===== src/rtl/popcount_unary_gen_if.sv =====
// Request/response handshake bundle for the unary vector generator.
// Requests carry count/rotation; responses carry the built vector.
interface popcount_unary_gen_if #(
  parameter int N  = 22,
  parameter int CW = 5
);
  logic          in_valid;
  logic          in_ready;
  logic [CW-1:0] in_count;
  logic [CW-1:0] in_rot;
  logic          out_valid;
  logic          out_ready;
  logic [N-1:0]  out_vec;
  logic          out_sat;

  modport master (
    output in_valid, in_count, in_rot, out_ready,
    input  in_ready, out_valid, out_vec, out_sat
  );

  modport slave (
    input  in_valid, in_count, in_rot, out_ready,
    output in_ready, out_valid, out_vec, out_sat
  );
endinterface


===== src/rtl/popcount_unary_gen.sv =====
// Serial generator of an N-bit vector with min(k,N) ones rotated by r mod N.
// One bit filled per cycle, then one rotate step per cycle.
module popcount_unary_gen #(
  parameter int N  = 22,
  parameter int CW = 5
) (
  input logic                clk,
  input logic                rst,
  popcount_unary_gen_if.slave bus
);
  localparam logic [CW-1:0] NC = CW'(N);

  typedef enum logic [1:0] {
    IDLE,
    FILL,
    ROT,
    OUT
  } state_t;

  state_t        state, state_n;
  logic [N-1:0]  vec, vec_n, vec_o;
  logic [CW-1:0] cnt, cnt_n;
  logic [CW-1:0] rot, rot_n;
  logic          sat, sat_n, sat_o;

  always_comb begin
    state_n = state;
    vec_n   = vec;
    cnt_n   = cnt;
    rot_n   = rot;
    sat_n   = sat;
    unique case (state)
      IDLE: begin
        if (bus.in_valid) begin
          sat_n = bus.in_count > NC;
          cnt_n = sat_n ? NC : bus.in_count;
          rot_n = (bus.in_rot >= NC) ? bus.in_rot - NC : bus.in_rot;
          vec_n = '0;
          if (cnt_n != '0)      state_n = FILL;
          else if (rot_n != '0) state_n = ROT;
          else                  state_n = OUT;
        end
      end
      FILL: begin
        vec_n = {vec[N-2:0], 1'b1};
        cnt_n = cnt - 1'b1;
        if (cnt == CW'(1))
          state_n = (rot != '0) ? ROT : OUT;
      end
      ROT: begin
        vec_n = {vec[N-2:0], vec[N-1]};
        rot_n = rot - 1'b1;
        if (rot == CW'(1))
          state_n = OUT;
      end
      OUT: begin
        if (bus.out_ready)
          state_n = IDLE;
      end
      default: state_n = IDLE;
    endcase
  end

  // Presented vector lives in its own register so it stays put while
  // the next request is being built.
  always_ff @(posedge clk) begin
    if (rst) begin
      state <= IDLE;
      vec   <= '0;
      cnt   <= '0;
      rot   <= '0;
      sat   <= 1'b0;
      vec_o <= '0;
      sat_o <= 1'b0;
    end else begin
      state <= state_n;
      vec   <= vec_n;
      cnt   <= cnt_n;
      rot   <= rot_n;
      sat   <= sat_n;
      if (state_n == OUT && state != OUT) begin
        vec_o <= vec_n;
        sat_o <= sat_n;
      end
    end
  end

  assign bus.in_ready  = !rst && (state == IDLE);
  assign bus.out_valid = !rst && (state == OUT);
  assign bus.out_vec   = rst ? '0 : vec_o;
  assign bus.out_sat   = !rst && sat_o;
endmodule


===== src/flat_wrapper.sv =====
// flat-port wrapper written by rule: the top's interface ports become plain ports
module popcount_unary_gen_flat 
#(
  parameter int N  = 22,
  parameter int CW = 5
)
  (clk, rst, bus_in_valid, bus_in_count, bus_in_rot, bus_out_ready, bus_in_ready, bus_out_valid, bus_out_vec, bus_out_sat);
  popcount_unary_gen_if #(.N(N), .CW(CW)) bus_i ();
  input logic clk;
  input logic rst;
  input wire logic [$bits(bus_i.in_valid)-1:0] bus_in_valid;
  input wire logic [$bits(bus_i.in_count)-1:0] bus_in_count;
  input wire logic [$bits(bus_i.in_rot)-1:0] bus_in_rot;
  input wire logic [$bits(bus_i.out_ready)-1:0] bus_out_ready;
  output wire logic [$bits(bus_i.in_ready)-1:0] bus_in_ready;
  output wire logic [$bits(bus_i.out_valid)-1:0] bus_out_valid;
  output wire logic [$bits(bus_i.out_vec)-1:0] bus_out_vec;
  output wire logic [$bits(bus_i.out_sat)-1:0] bus_out_sat;
  assign bus_i.in_valid = bus_in_valid;
  assign bus_i.in_count = bus_in_count;
  assign bus_i.in_rot = bus_in_rot;
  assign bus_i.out_ready = bus_out_ready;
  assign bus_in_ready = bus_i.in_ready;
  assign bus_out_valid = bus_i.out_valid;
  assign bus_out_vec = bus_i.out_vec;
  assign bus_out_sat = bus_i.out_sat;
  popcount_unary_gen #(.N(N), .CW(CW)) u_core (.clk(clk), .rst(rst), .bus(bus_i));
endmodule

===== config.mk =====
export PLATFORM = asap7
export DESIGN_NAME = popcount_unary_gen_flat
export DESIGN_NICKNAME = d
export VERILOG_FILES = /design/src/rtl/popcount_unary_gen_if.sv /design/src/rtl/popcount_unary_gen.sv /design/src/flat_wrapper.sv
export SDC_FILE = /design/constraint.sdc
export NUM_CORES = 1
export LEC_CHECK = 0
export ABC_AREA = 1
export ABC_CLOCK_PERIOD_IN_PS = 265
export BUFFER_PORTS_ARGS = -buffer_cell BUFx2_ASAP7_75t_R
export CORE_ASPECT_RATIO = 0.7
export CORE_UTILIZATION = 59
export CORNER = BC
export DETAILED_ROUTE_END_ITERATION = 10
export PLACE_DENSITY_LB_ADDON = 0.3
export SYNTH_ARGS = -nofsm -noshare
export SYNTH_HDL_FRONTEND = slang
export SYNTH_SLANG_ARGS = --single-unit

===== constraint.sdc =====
# times in ps, capacitances in fF
create_clock -name clk -period 265 [get_ports clk]
set_input_delay 0 -clock clk [delete_from_list [all_inputs] [get_ports clk]]
set_output_delay 0 -clock clk [all_outputs]
set_load 3 [all_outputs]

# After elaboration in Yosys (flattened, before gate mapping)
# Index checks and enable logic that the tools add are counted.
# totals
regBits	58
inputBits	14
elab_cells	52
out_inout_bits	25
# op_classes
addsub	3
n_reduce_logical	13
magnitude_cmp	2
mux	19
eq_ne	8
# op_table
op	count
case mux 22 bit (3 select lines)	1
2-to-1 mux 22 bit	2
2-to-1 mux 5 bit	4
case mux 5 bit (2 select lines)	2
nonzero test 5 bit	3
equality test 5 x 1 -> 1 bit, second input constant	2
2-to-1 mux 2 bit	5
subtractor 5 x 1 -> 5 bit, second input constant	2
case mux 2 bit (4 select lines)	1
equality test 2 bit, second input constant	3
greater-or-equal comparator 5 bit, second input constant	1
greater-than comparator 5 bit, second input constant	1
subtractor 5 bit, second input constant	1
logical AND 1 bit	4
2-to-1 mux 1 bit	4
!= test 2 bit, second input constant	2
AND reduction 2 bit	2
nonzero test 2 bit	2
equality test 2 x 1 -> 1 bit, second input constant	1
logical NOT 2 bit	1
logical NOT 1 bit	1

# Longest topological paths before layout
# Gate-level depths: netlist of run 1.
# depth
ltp_word	9
ltp_mapped	12

# Worst setup path before layout of run 1
# OpenSTA, ideal clock, no wires.
# synth_timing
path_kind	register to register
startpoint	reg u_core.state[0]
endpoint	reg u_core.sat_o
stages_incl_launch_ff	11
path_buffers	1
synth_period_minus_slack_ps	207.4
slack_ps	57.6
setup_ps	11.6
t_arrival_ps	195.8
cell_sequence	DFFHQNx1 > INVx3 > NAND2x2 > NOR2x1 > AOI21x1 > INVx2 > OAI21x1 > OAI21x1 > BUFx12f > NAND3x1 > AOI21x1
# synth_between
elab_chain_len	4
word_cells_on_any_way	13
# synth_rtl
element	line_no	source
from (decl)	popcount_unary_gen.sv:20	state_t state, state_n;
from (signal assigned)	popcount_unary_gen.sv:76	state <= state_n;
equality test 2 bit (tied with other cells)	popcount_unary_gen.sv:32	unique case (state)
case mux 2 bit (4 select lines)	popcount_unary_gen.sv:32	
equality test 2 bit	popcount_unary_gen.sv:81	if (state_n == OUT && state != OUT) begin
logical AND 1 bit	popcount_unary_gen.sv:81	
to (signal assigned)	popcount_unary_gen.sv:83	sat_o <= sat_n;
to (decl)	popcount_unary_gen.sv:24	logic sat, sat_n, sat_o;
# Several ways; a longest one is shown, not always the timed one.
# A chain may end at the register's enable or synchronous reset.

# Final worst setup path of run 1
# layout_timing
startpoint	reg u_core.state[1]
endpoint	reg u_core.vec_o[21]
# layout_between
elab_chain_len	4
word_cells_on_any_way	13
# layout_rtl
element	line_no	source
equality test 2 bit (tied with other cells)	popcount_unary_gen.sv:32	
case mux 2 bit (4 select lines)	popcount_unary_gen.sv:32	
equality test 2 bit	popcount_unary_gen.sv:81	
logical AND 1 bit	popcount_unary_gen.sv:81	
to (signal assigned)	popcount_unary_gen.sv:82	vec_o <= vec_n;
to (decl)	popcount_unary_gen.sv:21	logic [N-1:0] vec, vec_n, vec_o;
# Several ways; a longest one is shown, not always the timed one.

==> results of run 1 <==
what timing repair did:
| item | in CTS | in global routing |
|---|---|---|
| setup buffers | 0 | 0 |
| endpoints found under the hold margin | 30 | 0 |
| hold buffers | 19 | 0 |
stage by stage:
stage / utilization [%] / hold WS (ps) / setup slack (ps) / instance area, µm² / std cells
floorplan: - / 14.4 / 57.6 / 49.8 / 393
global placement: 63.2 / 33.0 / 42.1 / 52.1 / 470
detailed placement: 63.2 / 33.2 / 37.3 / 52.1 / 470
CTS: 66.9 / 0.586 / 43.2 / 55.2 / 505
global route: 66.9 / 1.26 / 34.5 / 55.2 / 505
finish: 66.9 / 1.74 / 35.6 / 55.2 / 505
worst max-delay path: stages, from the launching register on:
cell and delay, ps:
DFFHQNx1 56, BUFx3 25, AND3x4 21, INVx1 14, OAI21x1 16, AND2x4 28, INVx5 21, OAI21x1 20
AOI21x1 10
layout make-up:
cell class	instances	area, µm²
Clock buffer	13	1.46
Clock inverter	3	0.248
Fill cell	428	27.3
Inverter	71	3.32
Multi-Input combinational cell	238	26.5
Sequential cell	58	16.9
Tap cell	56	1.63
Timing Repair Buffer	66	5.12
state kept, by name, summed over array words and instances (netlist names):
signal / cells
u_core.rot: 5
u_core.vec: 22
u_core.vec_o: 22
u_core.sat_o: 1
u_core.cnt: 5
u_core.sat: 1
u_core.state: 2
logic make-up (layout without fill, tap and decap cells):
family                 after synthesis  after routing
buffers and inverters               97            153
XOR/XNOR                             4              4
AO/OA/AOI/OAI                      124            124
AND/OR/NAND/NOR                    110            110
flip-flops                          58             58
where the power goes:
part | switching, mW | internal [mW]
Clock | 0.129 | 0.136
Combinational | 0.107 | 0.0583
Sequential | 0.00761 | 0.340
Total | 0.244 | 0.534
final timing paths:
kind                   start               end  slack, ps  depth (start not counted)
max          u_core.state[1]  u_core.vec_o[21]         36                          8
min          bus_in_count[3]   u_core.state[1]          2                          4
max reg2reg  u_core.state[1]  u_core.vec_o[21]         36                          8
min reg2reg    u_core.cnt[2]     u_core.cnt[2]         46                          1
routing by layer:
| layer | global-route usage (%) | part of all wire (%) |
|---|---|---|
| M7 | 0 | 0 |
| M6 | 0 | 0 |
| M5 | 2.49 | 2.9 |
| M4 | 3.42 | 10 |
| M3 | 17.2 | 47 |
| M2 | 19.5 | 40 |
cells in the mapped netlist:
cell type and instances:
XNOR2x1 1, BUFx2 15, INVx5 2, AND3x1 3, AND4x1 1, OA211x2 1, XNOR2x2 1, OAI21x1 35
NAND2x1 11, INVx3 2, INVx2 3, XOR2x2 2, AOI21x1 36, NOR2x1 31, AOI221x1 2, INVx1 64
NAND2x2 1, BUFx12f 3, OA21x2 5, AND2x2 32, NAND3x1 25, DFFHQNx1 58, OR5x1 1, BUFx6f 7
AO32x1 23, NOR2x2 2, BUFx8 1, OR2x2 1, AND2x4 1, AO21x1 20, AO22x1 2, AND3x4 1
==> key figures, run 1 <==
Status
  • Status: finished, final reports clean

Timing
  • Tmin final: 229 ps
  • Endpoints failing setup: 0
  • Final setup skew: 2.84 ps
  • Slew headroom: between 50 and 60%
  • RSZ-0062 raised after global routing: false
  • Final Hold Viols: 0
  • Final Max Tran Viols: 0
  • Slew @ Worst Pin: 142 ps
  • Crit share post-route: 86.5%
  • Max Clk Rate: around 4400 MHz
  • Setup TNS: 0 ps

Final layout
  • Post-layout nets: approximately 460
  • Area grow syn2layout: 10.8%
  • Share of layout cells above drive strength 1: 30.3%
  • Ant diodes: 0
  • Most frequent cells in the layout: INVx1 (64), BUFx2 (58), DFFHQNx1 (58), AOI21x1 (36), OAI21x1 (35)
  • Commonest non-fill, non-tap cell in the layout: INVx1

Synth
  • Largest area contributor in the netlist: DFFHQNx1
  • Top post-synthesis cells by area: DFFHQNx1 (34%), AOI21x1 (8.4%), OAI21x1 (8.2%), NAND3x1 (8.0%), AND2x2 (5.6%)
  • Synth cell types: 32
  • Compound-Gate Fraction of Synth Area: 28.1%
  • Syn Nets: roughly 410
  • Post-Syn Area: ~50 µm²
  • Seq/Total Area, Yosys: about a third
  • Adder-cell share of the synthesized area: 0%
  • Area fraction of the dominant cell type after synthesis: about 34%
  • Post-synthesis xor/xnor area fraction: approximately 1.3%
  • Largest family of logic cells by synthesized area: compound AO/OA/AOI/OAI gates
  • Ys Warns: 1
  • #FFs+latches synth: 58
  • Simple-Gate Fraction of Synth Area: 23.8%
  • Synth Instances: a little under 400
  • Synthesized area per cell: between 0.1 and 0.15 µm²

Clock tree
  • CTS Sinks: 58
  • Root buf cell: BUFx4
  • CTS resizes: 0
  • Max Root-Sink Buffers: 2
  • Inserted Clock Buffers: 9
  • CTS H-tree lvls: 3
  • Clock latency on the worst-skew pair: 45 ps
  • TritonCTS clock tree: done
  • Clock slew at reported path FFs: ~16 ps

Critical path
  • CP Data Arrival Time: between 200 and 300 ps
  • Critical path launch point type: flip-flop
  • Crit path max fanout: 23
  • Critical path type: flip-flop to flip-flop
  • Worst EP required: roughly 310 ps
  • CP Capture Type: flip-flop

Drt
  • Initial DRC count: 82
  • Drt drc: 0
  • Drt first pass iters: 4
  • Drt total wl: between 800 and 900 µm
  • DR vias/cell: around 6.7
  • Routed M3 length: between 300 and 400 µm
  • M2 WL: between 300 and 400 µm
  • DR WL/cell: ~1.6 µm
  • DRT antenna net count: 0
  • Via count: roughly 3,400
  • M4 WL: a little over 80 µm

Placed design
  • Buffers on Ports: 38
  • Final weighted congestion in routability-driven placement: approximately 0.52
  • HPWL Detailed: between 500 and 600 µm

Floorplan
  • Starting density of the core: 60.4%
  • CORE AREA: ~82 µm²
  • Core Rows: 28
  • Die ar.: ~130 µm²
  • Top Ports: 39
  • Die Y: about 9.7 µm
  • Die width: 13.0 µm

Global route
  • GR Util All Layers: approximately 8.8%
  • Vias in the first global route: around 3,200
  • Global-route wire length before repair: ~1400 µm
  • Global route overflow: 0
  • Largest net degree at the start of global routing: 55

Pwr
  • Peak supply drop: 0.00636 V
  • Power Dens Cells: between 10,000 and 15,000 nW/µm²
  • P_leak: around 33 nW
  • Total Power: 778 µW

Min path
  • Hold Crit Class: primary input to flip-flop

Run
  • Max Cap Viol: 0
Note: power is estimated with default switching activity, not from simulation.
==> inputs of run 2 (changes only) <==
==> constraint.sdc (replaced) <==
# times in ps, capacitances in fF
create_clock -name clk -period 265 [get_ports clk]
set_input_delay 26.5 -clock clk [delete_from_list [all_inputs] [get_ports clk]]
set_output_delay 26.5 -clock clk [all_outputs]
set_load 3 [all_outputs]
==> key figures, run 2 (synthesis results as in run 1) <==
Timing
  • Setup TNS: 0 ps (unchanged)
  • Final Max Tran Viols: 0 (unchanged)
  • Final setup skew: 3.12 ps (+0.280 ps)
  • Crit share post-route: 85.7% (-0.85 points)
  • Max Clk Rate: 4400 MHz (+0.99%)
  • Slew headroom: 72.4% (+17 points)
  • Final Hold Viols: 0 (unchanged)
  • RSZ-0062 raised after global routing: false
  • Tmin final: 227 ps (-2.25 ps)
  • Slew @ Worst Pin: 88.2 ps (-53.8 ps)
  • Endpoints failing setup: 0 (unchanged)

Floorplan
  • Die Y: 9.69 µm (unchanged)
  • Die ar.: 126 µm² (unchanged)
  • Core Rows: 28 (unchanged)
  • Die width: 13.0 µm (unchanged)
  • CORE AREA: 82.5 µm² (unchanged)
  • Starting density of the core: 60.4% (unchanged)
  • Top Ports: 39 (unchanged)

Critical path
  • Critical path launch point type: flip-flop
  • CP endpoint: u_core.vec_o[8]
  • FF-to-FF Start: u_core.cnt[1]
  • Worst EP required: 299 ps (-8 ps)
  • CP Capture Type: flip-flop
  • CP Data Arrival Time: 261 ps (-10 ps)
  • Critical path type: flip-flop to flip-flop
  • Reg-to-reg setup timing slack: 38 ps (+2 ps)
  • Worst r2r path cells: 10 (+2)
  • Reg2reg end: u_core.vec_o[8]
  • Crit path max fanout: 23 (unchanged)
  • CP Launch Point: u_core.cnt[1]

Clock tree
  • Hold_buf cts: 0 (-19)
  • CTS resizes: 0 (unchanged)
  • TritonCTS clock tree: done
  • Root buf cell: BUFx4
  • Clock latency on the worst-skew pair: 47 ps (about the same)
  • Postcts setup bufs: 0 (unchanged)
  • Inserted Clock Buffers: 9 (unchanged)
  • CTS H-tree lvls: 3 (unchanged)
  • Clock slew at reported path FFs: 17 ps (+2 ps)
  • Max Root-Sink Buffers: 2 (unchanged)
  • CTS Sinks: 58 (unchanged)

Global route
  • Vias in the first global route: 3,102 (-3.2%)
  • Global route overflow: 0 (unchanged)
  • Global-route wire length before repair: 1380 µm (-2.7%)
  • GR Util All Layers: 8.58% (-0.21 points)
  • Largest net degree at the start of global routing: 33 (-40%)

Final layout
  • Commonest non-fill, non-tap cell in the layout: INVx1
  • Most frequent cells in the layout: INVx1 (64), DFFHQNx1 (58), BUFx2 (38), AOI21x1 (36), OAI21x1 (35)
  • Largest regs: u_core.vec: 22 flops, u_core.vec_o: 22 flops
  • Area grow syn2layout: 10.8% (about the same)
  • Finished Core Util: 67.0% (about the same)
  • Fillers: 402 (-6.1%)
  • Ant diodes: 0 (unchanged)
  • Post-layout nets: 441 (-3.7%)
  • Share of layout cells above drive strength 1: 27.5% (-2.7 points)

Placed design
  • HPWL Detailed: 599 µm (+1.9%)
  • Buffers on Ports: 38 (unchanged)
  • Final weighted congestion in routability-driven placement: 0.522 (-0.36%)

Min path
  • Hold path depth: 2 (-2)
  • Hold Crit Class: primary input to flip-flop
  • HP Start: rst

Drt
  • Initial DRC count: 63 (-23%)
  • Via count: 3,366 (-0.36%)
  • DRT antenna net count: 0 (unchanged)
  • DR vias/cell: 6.90 (+3.1%)
  • Drt total wl: 807 µm (-1.5%)
  • DR WL/cell: 1.65 µm (+2.0%)
  • Drt drc: 0 (unchanged)
  • Drt first pass iters: 4 (unchanged)

Pwr
  • Switching pwr: 253 µW (+3.6%)
  • Power Dens Cells: 17,000 nW/µm² (+21%)
  • Sequential share of power: 36.9% (-7.8 points)
  • P_leak: 33.9 nW (+1.9%)
  • Clock Power Share: 46.1% (+12 points)
  • P_int: 687 µW (+29%)
  • Switching power share of the total: 26.9% (-4.5 points)
  • Combinational share of power: 17.0% (-4.3 points)
  • Peak supply drop: 0.00691 V (+8.7%)

Status
  • Status: finished, final reports clean

Run
  • Max Cap Viol: 0 (unchanged)
## run 2: cell count changes in the layout (fill, tap and decap cells not counted)
cell	before	now
BUFx2	58	38
BUFx24	0	3
BUFx3	6	8
INVx3	4	2
BUFx12	1	2
BUFx4f	2	1
INVx5	3	2
INVx6	0	1
## run 2: worst min path at each step
stage	end
CTS	u_core.cnt[4]
global route	u_core.cnt[4]
floorplan	u_core.rot[3]
finish	u_core.cnt[4]
global placement	u_core.rot[3]
detailed placement	u_core.rot[3]
## run 2: power groups by stage
stage / Clock, mW / Combinational (mW) / Sequential [mW]
global placement: 0 / 0.158 / 0.359
detailed placement: 0 / 0.159 / 0.359
global route: 0.445 / 0.166 / 0.347
finish: 0.433 / 0.159 / 0.347
floorplan: 0 / 0.156 / 0.357
CTS: 0.435 / 0.159 / 0.347
## run 2: cell type report
class,count,area [µm²],area share [%]
clock buffers,15,2.81,5.10
clock inverters,1,0.117,0.211
inverters,71,3.32,6.02
multi-input cells,238,26.5,48.0
flip-flops and latches,58,16.9,30.6
well taps,56,1.63,2.96
repair buffers,49,3.91,7.08
## run 2: per-layer routing
layer,global-route usage [%],share of wire (%),wire (µm),vias up
M4,3.42,9.8,79,33
M2,20.2,41,329,1802
M5,2.42,3.0,24,0
M1,-,-,-,1363
M6,0,0,0,0
M3,15.8,46,374,168
M7,0,0,0,-
## run 2: worst max-delay path, stage by stage (launching register included)
cell	delay (ps)
DFFHQNx1	52
INVx1	14
NOR2x1	12
NAND3x1	18
INVx2	10
AOI21x1	12
OAI21x1	12
AND2x4	26
INVx5	28
OAI21x1	11
AOI21x1	10
## run 2: stage by stage
step                      std cells  worst slack [ps]  area [µm²]  total power, mW  hold slack [ps]
after floorplan                 393              57.6        49.8            0.514             40.9
after global placement          472              44.1        52.3            0.516             43.9
after detailed placement        472              39.5        52.3            0.518             44.9
after CTS                       488              43.9        55.2            0.941             2.93
after global routing            488              34.1        55.2            0.958             2.83
final                           488              37.9        55.2            0.939             4.11
==> inputs of run 3 (changes only) <==
- ABC_AREA: 1 -> not set
==> key figures, run 3 <==
Synth
  • Synthesized area per cell: 0.139 µm² (+9.6%)
  • Async SR Flop Fraction: 0% (unchanged)
  • Largest area contributor in the netlist: DFFHQNx1
  • Area fraction of the dominant cell type after synthesis: 37.2% (+3.3 points)
  • Synth Instances: 327 (-17%)
  • Most common cell in the netlist: DFFHQNx1
  • Top post-synthesis cells by area: DFFHQNx1 (37%), NOR2x1 (11%), AOI221x1 (11%), AO21x1 (6.4%), OA222x2 (4.2%)
  • Seq/Total Area, Yosys: 37.2% (+3.3 points)
  • Ys Warns: 1 (unchanged)
  • Synth top cells by count: DFFHQNx1 (58), NOR2x1 (57), AO21x1 (33), AOI221x1 (24), BUFx2 (19)
  • #FFs+latches synth: 58 (unchanged)
  • Syn Nets: 341 (-16%)
  • Post-Syn Area: 45.4 µm² (-8.8%)
  • Synth cell types: 31 (-3.1%)
  • Main synth FF type: DFFHQNx1

Critical path
  • CP Data Arrival Time: 289 ps (+29 ps)
  • Worst EP required: 305 ps (+6 ps)
  • Critical path type: flip-flop to flip-flop
  • Crit path max fanout: 21 (-8.7%)
  • FF-to-FF Start: u_core.state[0]
  • CP Capture Type: flip-flop
  • CP Launch Point: u_core.state[0]
  • Critical path launch point type: flip-flop

Timing
  • Final Max Tran Viols: 0 (unchanged)
  • Final Hold Viols: 0 (unchanged)
  • Crit share post-route: 94.1% (+8.4 points)
  • Slew @ Worst Pin: 92.5 ps (+4.31 ps)
  • Endpoints failing setup: 0 (unchanged)
  • Max Clk Rate: 4010 MHz (-9.0%)
  • Tmin final: 249 ps (+22.3 ps)
  • Setup TNS: 0 ps (unchanged)
  • Slew headroom: 71.1% (-1.3 points)
  • WHS: 2.77 ps (-1.34 ps)
  • Final setup skew: 3.45 ps (+0.330 ps)
  • RSZ-0062 raised after global routing: false

Drt
  • Initial DRC count: 78 (+24%)
  • Drt first pass iters: 4 (unchanged)
  • Via count: 3,303 (-1.9%)
  • DRT antenna net count: 0 (unchanged)
  • Drt total wl: 827 µm (+2.5%)
  • DR vias/cell: 7.92 (+15%)
  • Drt drc: 0 (unchanged)
  • DR WL/cell: 1.98 µm (+20%)

Floorplan
  • Die width: 12.5 µm (-3.8%)
  • Starting density of the core: 62.1% (+1.7 points)
  • Die ar.: 117 µm² (-7.3%)
  • Top Ports: 39 (unchanged)
  • Die Y: 9.34 µm (-3.6%)
  • CORE AREA: 73.2 µm² (-11%)
  • Core Rows: 26 (-7.1%)

Status
  • Status: finished, final reports clean

Placed design
  • HPWL Detailed: 566 µm (-5.5%)
  • Buffers on Ports: 38 (unchanged)
  • Final weighted congestion in routability-driven placement: 0.537 (+3.0%)

Final layout
  • Register area: 16.9 µm² (unchanged)
  • Fillers: 355 (-12%)
  • Ant diodes: 0 (unchanged)
  • Multi-input gate area: 25.8 µm² (-2.6%)
  • Commonest non-fill, non-tap cell in the layout: DFFHQNx1
  • Most frequent cells in the layout: DFFHQNx1 (58), NOR2x1 (57), BUFx2 (49), AO21x1 (33), AOI221x1 (24)
  • Finished Core Util: 69.5% (+2.6 points)
  • Area grow syn2layout: 12.0%
  • Post-layout nets: 374 (-15%)
  • Largest regs: u_core.vec: 22 flops, u_core.vec_o: 22 flops
  • Share of layout cells above drive strength 1: 37.8% (+10 points)

Clock tree
  • CTS resizes: 0 (unchanged)
  • TritonCTS clock tree: done
  • Clock latency on the worst-skew pair: 46 ps (about the same)
  • CTS H-tree lvls: 3 (unchanged)
  • CTS Sinks: 58 (unchanged)
  • Max Root-Sink Buffers: 2 (unchanged)
  • Inserted Clock Buffers: 9 (unchanged)
  • Root buf cell: BUFx2
  • Clock slew at reported path FFs: 22 ps (+5 ps)

Global route
  • Largest net degree at the start of global routing: 46 (+39%)
  • Global route overflow: 0 (unchanged)
  • Vias in the first global route: 2,963 (-4.5%)
  • GR Util All Layers: 8.96% (+0.38 points)
  • Global-route wire length before repair: 1360 µm (-1.6%)

Min path
  • Hold Crit Class: primary input to flip-flop
  • HP Start: bus_in_count[2]

Run
  • Max Cap Viol: 0 (unchanged)

Pwr
  • P_leak: 29.7 nW (-12%)
  • Peak supply drop: 0.00749 V (+8.3%)
  • Power Dens Cells: 17,700 nW/µm² (+4.0%)
  • Total Power: 900 µW (-4.1%)
==> run 3: cell count changes in the layout (fill, tap and decap cells not counted), moves of 10 or more <==
cell      change
INVx1        -50
AOI21x1      -32
OAI21x1      -29
NOR2x1       +26
NAND3x1      -25
AOI221x1     +22
AO32x1       -21
AND2x2       -19
AO21x1       +13
OA21x2       +13
OR2x2        +13
BUFx2        +11
OA222x2      +11
OA22x2       +10
==> run 3: critical path, stage by stage, from the launching register on <==
cell,delay (ps)
DFFHQNx1,60
INVx1,31
AND2x2,30
AO221x1,33
AO32x2,59
AOI221x1,25
==> run 3: area by class of cell <==
class                      instances  share of cell area [%]
multi-input combinational        230                    50.7
clock buffer                      16                    4.76
timing repair buffer              47                    7.08
inverter                          14                    1.20
sequential                        58                    33.2
tap                               52                    2.98
==> run 3: power breakdown <==
group	internal [mW]	switching (mW)	total, mW
Combinational	0.0668	0.101	0.168
Clock	0.234	0.128	0.363
Sequential	0.351	0.0185	0.370
Total	0.652	0.248	0.900
==> run 3: kinds of logic (layout without fill, tap and decap cells) <==
logic type | Yosys count | in the layout | synth area share (%)
DFF | 58 | 58 | 37.2
buffers and inverters | 39 | 77 | 5.94
and+or+nand+nor | 111 | 111 | 21.9
AOI/OAI and AO/OA | 119 | 119 | 35.0
==> run 3: worst paths after layout <==
check,slack [ps],endpoint,depth (start not counted)
hold / removal,3,u_core.cnt[2],3
hold reg to reg,45,u_core.vec_o[0],1
setup reg to reg,16,u_core.vec_o[13],5
setup / recovery,16,u_core.vec_o[13],5
==> run 3: metal layers <==
layer  GRT usage [%]  vias to the layer above  wire [µm]
M5              2.16                        0         23
M3              15.6                      201        377
M6                 0                        0          0
M4              3.99                       33         89
M2              22.2                     1799        336
M7                 0                        -          0
M1                 -                     1270          -
==> run 3: what timing repair did <==
item,in CTS,in global routing
hold buffers,1,0
endpoints found under the hold margin,2,0
setup buffers,0,0
==> run 3: stage by stage <==
step / cell area (µm²) / cells / setup slack (ps)
2_1_floorplan: 45.4 / 327 / 60.4
3_3_place_gp: 48.4 / 400 / 22.4
3_5_place_dp: 48.4 / 400 / 17.2
4_1_cts: 50.9 / 417 / 18.5
5_1_grt: 50.9 / 417 / 4.42
6_report: 50.9 / 417 / 15.6
